## src/rtl/sort_pkg.sv

```systemverilog
`default_nettype none
// ============================================================================
// Module   : sort_pkg
// Brief    : Shared state encoding, default sizes and a cycle-count helper
//            for the sort sequencer.
// Revision : 1.0  initial release
// ============================================================================
package sort_pkg;

  // Sequencer states
  typedef enum logic [1:0] {
    IDLE = 2'd0,
    SORT = 2'd1,
    FIN  = 2'd2
  } state_t;

  localparam int DEF_WIDTH = 8;
  localparam int DEF_DEPTH = 8;

  // Number of compare cycles of a full bubble sort over n entries
  function automatic int sort_cycles(input int n);
    return (n * (n - 1)) / 2;
  endfunction

endpackage
`default_nettype wire

```

## src/rtl/cmp_swap.sv

```systemverilog
`default_nettype none
// ============================================================================
// Module   : cmp_swap
// Brief    : Combinational unsigned compare-and-swap; lo/hi are the ordered
//            pair, swap flags a strict a>b (equal values stay put).
// Revision : 1.0  initial release
// ============================================================================
module cmp_swap #(
  parameter int WIDTH = 8
) (
  input  logic [WIDTH-1:0] a,
  input  logic [WIDTH-1:0] b,
  output logic [WIDTH-1:0] lo,
  output logic [WIDTH-1:0] hi,
  output logic             swap
);

  assign swap = (a > b);
  assign lo   = swap ? b : a;
  assign hi   = swap ? a : b;

endmodule
`default_nettype wire

```

## src/rtl/sort_seq.sv

```systemverilog
`default_nettype none
// ============================================================================
// Module   : sort_seq
// Brief    : In-place bubble-sort sequencer over a DEPTH-entry register
//            array, one compare-and-swap per clock, with load port,
//            start/busy/done handshake and combinational read-back.
//            Optional macro SORT_EARLY_EXIT_EN ends the sort after the first
//            pass that performs no swap.
// Revision : 1.0  initial release
// ============================================================================
module sort_seq
  import sort_pkg::*;
#(
  parameter int WIDTH = DEF_WIDTH,
  parameter int DEPTH = DEF_DEPTH,
  parameter int AW    = (DEPTH > 1) ? $clog2(DEPTH) : 1
) (
  input  logic             clk,
  input  logic             rst,
  input  logic             wr_en,
  input  logic [AW-1:0]    wr_addr,
  input  logic [WIDTH-1:0] wr_data,
  input  logic             start,
  output logic             busy,
  output logic             done,
  input  logic [AW-1:0]    rd_addr,
  output logic [WIDTH-1:0] rd_data,
  output logic [15:0]      swap_cnt
);

  localparam int          LAST_I  = (DEPTH >= 2) ? DEPTH - 2 : 0;
  localparam logic [AW:0] C_LAST  = (AW+1)'(LAST_I);
  localparam logic [AW:0] C_DEPTH = (AW+1)'(DEPTH);
  localparam logic [AW:0] C_ONE   = (AW+1)'(1);

  state_t           state_q, state_d;
  logic [WIDTH-1:0] arr_q [DEPTH];
  logic [WIDTH-1:0] arr_d [DEPTH];
  logic [AW:0]      pass_q, pass_d;
  logic [AW:0]      idx_q, idx_d;
  logic [15:0]      swap_cnt_q, swap_cnt_d;
  logic             busy_q, busy_d;
  logic             done_q, done_d;

  logic [AW:0]      idx_inc;
  logic [AW-1:0]    ia, ib;
  logic [WIDTH-1:0] cs_lo, cs_hi;
  logic             cs_swap;
  logic             pass_end, last_pass, stop_now;

`ifdef SORT_EARLY_EXIT_EN
  logic             swapped_q, swapped_d;
`endif

  assign idx_inc   = idx_q + C_ONE;
  assign ia        = idx_q[AW-1:0];
  assign ib        = idx_inc[AW-1:0];
  assign pass_end  = (idx_q == (C_LAST - pass_q));
  assign last_pass = (pass_q == C_LAST);

`ifdef SORT_EARLY_EXIT_EN
  // A pass with no swap (including the current compare) means the array is ordered
  assign stop_now = last_pass || !(swapped_q || cs_swap);
`else
  assign stop_now = last_pass;
`endif

  cmp_swap #(.WIDTH(WIDTH)) u_cmp (
    .a    (arr_q[ia]),
    .b    (arr_q[ib]),
    .lo   (cs_lo),
    .hi   (cs_hi),
    .swap (cs_swap)
  );

  assign rd_data  = ({1'b0, rd_addr} < C_DEPTH) ? arr_q[rd_addr] : '0;
  assign busy     = busy_q;
  assign done     = done_q;
  assign swap_cnt = swap_cnt_q;

  // Next-state, array update and registered-output computation
  always_comb begin
    state_d    = state_q;
    arr_d      = arr_q;
    pass_d     = pass_q;
    idx_d      = idx_q;
    swap_cnt_d = swap_cnt_q;
    busy_d     = busy_q;
    done_d     = 1'b0;
`ifdef SORT_EARLY_EXIT_EN
    swapped_d  = swapped_q;
`endif
    case (state_q)
      IDLE: begin
        if (wr_en && ({1'b0, wr_addr} < C_DEPTH)) begin
          arr_d[wr_addr] = wr_data;
        end
        if (start) begin
          swap_cnt_d = '0;
          pass_d     = '0;
          idx_d      = '0;
`ifdef SORT_EARLY_EXIT_EN
          swapped_d  = 1'b0;
`endif
          if (DEPTH == 1) begin
            // nothing to compare: go straight to the completion pulse
            state_d = FIN;
            busy_d  = 1'b0;
            done_d  = 1'b1;
          end else begin
            state_d = SORT;
            busy_d  = 1'b1;
          end
        end
      end
      SORT: begin
        if (cs_swap) begin
          arr_d[ia] = cs_lo;
          arr_d[ib] = cs_hi;
          if (swap_cnt_q != 16'hFFFF) begin
            swap_cnt_d = swap_cnt_q + 16'd1;
          end
        end
        if (pass_end) begin
          idx_d  = '0;
          pass_d = pass_q + C_ONE;
`ifdef SORT_EARLY_EXIT_EN
          swapped_d = 1'b0;
`endif
          if (stop_now) begin
            state_d = FIN;
            busy_d  = 1'b0;
            done_d  = 1'b1;
          end
        end else begin
          idx_d = idx_inc;
`ifdef SORT_EARLY_EXIT_EN
          swapped_d = swapped_q | cs_swap;
`endif
        end
      end
      FIN: begin
        state_d = IDLE;
        busy_d  = 1'b0;
      end
      default: begin
        state_d = IDLE;
        busy_d  = 1'b0;
      end
    endcase
  end

  // State, array and output registers with asynchronous clear
  always_ff @(posedge clk or posedge rst) begin
    if (rst) begin
      state_q    <= IDLE;
      for (int k = 0; k < DEPTH; k++) arr_q[k] <= '0;
      pass_q     <= '0;
      idx_q      <= '0;
      swap_cnt_q <= '0;
      busy_q     <= 1'b0;
      done_q     <= 1'b0;
`ifdef SORT_EARLY_EXIT_EN
      swapped_q  <= 1'b0;
`endif
    end else begin
      state_q    <= state_d;
      arr_q      <= arr_d;
      pass_q     <= pass_d;
      idx_q      <= idx_d;
      swap_cnt_q <= swap_cnt_d;
      busy_q     <= busy_d;
      done_q     <= done_d;
`ifdef SORT_EARLY_EXIT_EN
      swapped_q  <= swapped_d;
`endif
    end
  end

endmodule
`default_nettype wire

```

## config.mk

```make
export PLATFORM = asap7
export DESIGN_NAME = sort_seq
export DESIGN_NICKNAME = d
export VERILOG_FILES = /design/src/rtl/sort_pkg.sv /design/src/rtl/cmp_swap.sv /design/src/rtl/sort_seq.sv
export SDC_FILE = /design/constraint.sdc
export NUM_CORES = 1
export LEC_CHECK = 0
export BUFFER_PORTS_ARGS = -buffer_cell BUFx2_ASAP7_75t_R
export CAP_MARGIN = 20
export CELL_PAD_IN_SITES_DETAIL_PLACEMENT = 0
export CELL_PAD_IN_SITES_GLOBAL_PLACEMENT = 1
export CORE_MARGIN = 1
export CORE_UTILIZATION = 35
export CORNER = BC
export DETAILED_ROUTE_END_ITERATION = 8
export PLACE_DENSITY_LB_ADDON = 0.1
export SLEW_MARGIN = 5
export SYNTH_ARGS = -nofsm -noshare
export SYNTH_HDL_FRONTEND = slang
export SYNTH_SLANG_ARGS = --single-unit
```

## constraint.sdc

```tcl
# times in ps, capacitances in fF
create_clock -name clk -period 430 [get_ports clk]
set_clock_uncertainty 15 [all_clocks]
set_input_delay 86 -clock clk [delete_from_list [all_inputs] [get_ports clk]]
set_output_delay 86 -clock clk [all_outputs]
set_load 2 [all_outputs]
```

* After elaboration in Yosys (flattened, before gate mapping)
Cells that the tools add are included.
W data, S select, Z words.
** Cells by class
- Add/subtract/negate cells :: 4
- Reductions and logical operators :: 10
- Bitwise gates (word level) :: 4
- Muxes and demuxes :: 43
- Equality and inequality tests :: 10
- $lt $le $gt $ge :: 8
** Operators by type and width (count)
- $bwmux W64 :: 3
- $mux W64 :: 2
- $pmux W64 S2 :: 1
- $mux W8 :: 11
- $bmux W8 S3 :: 3
- $demux W8 S3 :: 3
- $mux W16 :: 3
- $pmux W16 S2 :: 1
- $add A16 B1 Y16 const B :: 1
- $ge A4 B4 Y1 const B :: 4
- $ne A16 B16 Y1 const B :: 1
- $not A3 Y4 :: 4
- $pmux W4 S2 :: 2
- $lt A4 B1 Y1 const B :: 3
- $mux W4 :: 3
- $ne A2 B2 Y1 const B :: 5
- $reduce_and A3 Y1 :: 3
- $add A4 B1 Y4 const B :: 2
- $gt A8 B8 Y1 :: 1
- $mux W1 :: 6
- $mux W2 :: 3
- $eq A4 B3 Y1 const B :: 1
- $eq A4 B4 Y1 :: 1
- $pmux W2 S2 :: 1
- 9 further kinds :: 11
** Storage, ports and cells
- Word-level logic and storage cells :: 93
- Register bits after elaboration :: 92
- Output and inout port bits :: 26
- Input port bits :: 18

* Longest topological paths before layout
- Word-level depth :: 11
- Gate-level depth with buffers :: 17
- Depth with buffers taken out :: 11

* Hierarchy
Synthesis repeated with hierarchy kept, for this count alone.
** Second synthesis, totals
- Cell total of the unflattened synthesis :: 968
- Area total of the unflattened synthesis :: 119.571 µm²
** By module, submodules not included
- sort_seq :: cells each 898, area each 112.135 µm², instances 1
- cmp_swap :: cells each 70, area each 7.436 µm², instances 1

* Worst setup path after synthesis
Ideal clock, no wire load.
- Path type :: flip-flop to flip-flop
- Start :: register idx_q[0]
- End :: register arr_q[40] in the netlist's numbering
- Stages on the path, launching flop included :: 15
- Arrival :: 363.8 ps
- Slack :: 36.5 ps
- Path buffers :: 4
- Cell sequence :: DFFASRHQNx1 -> INVx1 -> BUFx2 -> OA211x2 -> OR3x1 -> NAND2x1 -> XNOR2x2 -> OR5x1 -> AO31x2 -> OA21x2 -> BUFx3 -> BUFx3 -> BUFx3 -> NAND2x2 -> OA21x2
** On the way
- Word-level cells in the longest chain between the ends :: 11
- Elaborated cells on any way between the ends :: 28
** Ends and longest elaborated chain
- start: declaration :: line sort_seq.sv:40 : logic [AW:0] idx_q, idx_d;
- start signal: assignment :: line sort_seq.sv:170 : idx_q <= idx_d;
- $add A4 B1 Y4 :: line sort_seq.sv:55 : assign idx_inc = idx_q + C_ONE;
- $not A3 Y4 (implied by the code) :: line sort_seq.sv:70, sort_seq.sv:119
- $bmux W8 S3 :: line sort_seq.sv:70 : .b (arr_q[ib]),
- $mux W8 (implied by the code) (2 in series) :: line sort_seq.sv:70
- $gt A8 B8 Y1 :: line cmp_swap.sv:18 : assign swap = (a > b);
- $mux W8 :: line cmp_swap.sv:19 : assign lo = swap ? b : a;
- $bwmux W64 :: line sort_seq.sv:118 : arr_d[ia] = cs_lo;
- $bwmux W64 :: line sort_seq.sv:119 : arr_d[ib] = cs_hi;
- $mux W64 :: line sort_seq.sv:117 : if (cs_swap) begin
- $pmux W64 S2 :: line sort_seq.sv:93 : case (state_q)
- end signal: assignment :: line sort_seq.sv:168 : arr_q <= arr_d;
- end: declaration :: line sort_seq.sv:37 : logic [WIDTH-1:0] arr_q [DEPTH];
Parallel ways exist; a longest one is shown, timed or not. The select of a mux whose other input is x is not followed.
A chain may end at the register's enable or synchronous reset.

* Worst setup path in the final report
- Start :: register idx_q[0]
- End :: register arr_q[9] in the netlist's numbering
Same word-level chain as after synthesis.

==> metrics.txt <==
post-synthesis cell count=1027; drt total wl=4160 µm; via/cell ratio=8.53; Die X=20.9 µm; CTS tree=done; top routing layer used=M5; worst hold margin=approximately 24 ps; Syn Area/Cell=around 0.12 µm²; Reg area=34.5 µm²; CTS root buffer=BUFx4; Fin. Hold Viols=0; ANT nets after route=0; Max-slew headroom=45.3%; pin count of the biggest net entering global routing=43; row count=69; sequential fraction of the synthesis area=27.5%; CP Buf/Inv Count=2; Distinct cells, synth=45; CTS Sinks=91; deepest clock path buffer count=2; crit path cell chain=BUFx6f > OR2x2 > OR3x1 > OA211x2 > AND2x2 > XOR2x2 > OR5x1 > OA31x2 > BUFx6f > AND3x1 > OR4x1 > AO32x1 > OA21x2; Routed M4 length=292 µm; post-layout min period=between 400 and 500 ps; die height=roughly 21 µm; DRT iter0 DRCs=263; Setup crit end kind=flip-flop; RSZ-0062 raised after global routing=false; Post-DP HPWL=3080 µm; Final #Nets=1151; status=complete, but fails checks; final setup margin=-0.157 ps; GRT Overall Usage=11.3%; Async SR Flop Fraction=100%; CP max stage delay=65 ps; synth-to-layout area growth=8.43%; io pins=44; Design Area, Final=roughly 140 µm²; final core utilization=38.7%; Crit path top cell by count=BUFx6f; worst setup path class=flip-flop to flip-flop; Setup crit start kind=flip-flop; #FFs+latches synth=91; Die ar.=438 µm²; detailed-route via count=10900; commonest non-fill, non-tap cell in the layout=NAND2x1; Clock transition at path regs=around 25 ps; Ys Warns=1; Port Buffers=43; fin crit share=100%; FMAX=2.32 GHz; Multi-input gate area=79.3 µm²; Area after DPL=133 µm²; Placeable Area=around 350 µm²; vias in the first global route=9086; worst-margin pin slew=175 ps; Data arrival, critical path=approximately 470 ps; CTS Buf Count=9; Max FO, Critical Path=41; maxcap violations=0; Post-CTS Hold Fix Bufs=0; cell family with most CP delay=simple AND/OR/NAND/NOR gates; CP max stage cell=DFFASRHQNx1; DRC errors left=0; M3 wire len=about 2100 µm; final setup fails=1; fill cell count=1929; most frequent cells in the layout=102 x NAND2x1, 96 x AND3x1, 91 x DFFASRHQNx1, 91 x TIEHIx1, 87 x INVx1; worst hold path type=flip-flop to flip-flop; initial core utilization=between 30% and 40%; 1st-pass router iterations=4; wire per inst=3.26 µm; Primary FF master, synth=DFFASRHQNx1; Post-Syn Area=between 100 and 150 µm²; fin. max-slew vios=0; H-tree depth=3; # diodes=0; first-pass GRT wire length=a little under 6000 µm; CP Data Required Time=465 ps; violated checks=setup timing; worst skew pair latency=around 54 ps; fraction of layout cells with a size suffix above 1=roughly 29%; total grt overflow=0; WL M2=1660 µm; RePlAce Congestion=0.606
==> synthesized netlist by cell type, drive strengths merged (3+ instances only) <==
cell	count	area [µm²]
OAI21	12	1.40
OR4	20	2.04
NAND2	105	9.36
XOR2	5	0.802
BUF	90	7.71
OA211	68	7.93
AND5	3	0.350
AOI211	5	0.875
AO21	83	7.26
INV	90	3.95
OR3	46	4.02
AND2	35	3.06
AOI22	29	4.23
DFFASRHQN	91	34.5
AO32	35	4.08
AND4	16	1.63
AND3	96	8.40
OA21	55	5.61
NOR2	30	2.74
AO221	13	1.90
AOI21	35	4.08
AO211	4	0.933
MAJ	4	0.525
OR2	16	1.40
OR5	5	0.583
XNOR2	19	3.08
AOI221	3	0.612
==> state kept, by name, indices dropped and copies added (netlist names) <==
signal	cells
arr_q	64
state_q	1
done	1
busy	1
swap_cnt	16
pass_q	4
idx_q	4
==> routing by layer <==
layer  global-route usage (%)  up-vias
M6                          0        0
M1                          -     3846
M5                       2.78        0
M7                          0        -
M4                       2.02       63
M2                       26.2     6320
M3                       23.6      656
==> through the flow <==
stage / instances / setup TNS (ps) / setup slack [ps]
2_1_floorplan: 1117 / 0 / 36.5
3_3_place_gp: 1252 / 0 / 8.02
3_5_place_dp: 1252 / 0 / 7.78
4_1_cts: 1268 / 0 / 2.12
5_1_grt: 1276 / 0 / 1.15
6_report: 1276 / -0.157 / -0.157
==> kinds of logic after synthesis <==
group | Yosys count | synth area share [%]
buffers and inverters | 180 | 9.31
xor gates and xnor gates | 24 | 3.10
AOI/OAI and AO/OA | 354 | 32.7
and+or+nand+nor | 373 | 26.9
other | 1 | 0.0349
adders and majority gates | 4 | 0.419
DFF | 91 | 27.5
==> cell type report <==
cell class                      count  area share, %
Clock buffer                       10          0.730
Clock inverter                      6          0.590
Inverter                           90           2.93
Multi-Input combinational cell    756           58.4
Sequential cell                    91           25.4
Tap cell                          138           2.96
Tie cell                           91           2.93
Timing Repair Buffer               94           6.08
==> repair_timing <==
item | in CTS | in global routing
gates resized for setup | 0 | 9
setup buffers | 0 | 6
setup endpoints to repair | 0 | 28
==> worst paths after layout <==
kind,from,to,slack [ps],cells after the start
worst max-delay path,idx_q[0],arr_q[9],-0.2,13
worst min-delay path,arr_q[34],arr_q[34],24,1
worst min register to register,arr_q[34],arr_q[34],24,1
max in group asynchronous,rst,arr_q[42],253,3
worst max register to register,idx_q[0],arr_q[9],-0.2,13
min in group asynchronous,rst,arr_q[55],42,2
==> worst register-to-register path: cells and delay by family, from the launching register on <==
family | cells | stage delay (ps)
buffers and inverters | 2 | 51
DFF | 1 | 65
and+or+nand+nor | 6 | 173
xor gates and xnor gates | 1 | 20
AOI/OAI and AO/OA | 4 | 103
Power is left out: the tool's default activity adds up to more than one toggle a clock period on the data nets, which glitch-free logic cannot reach.
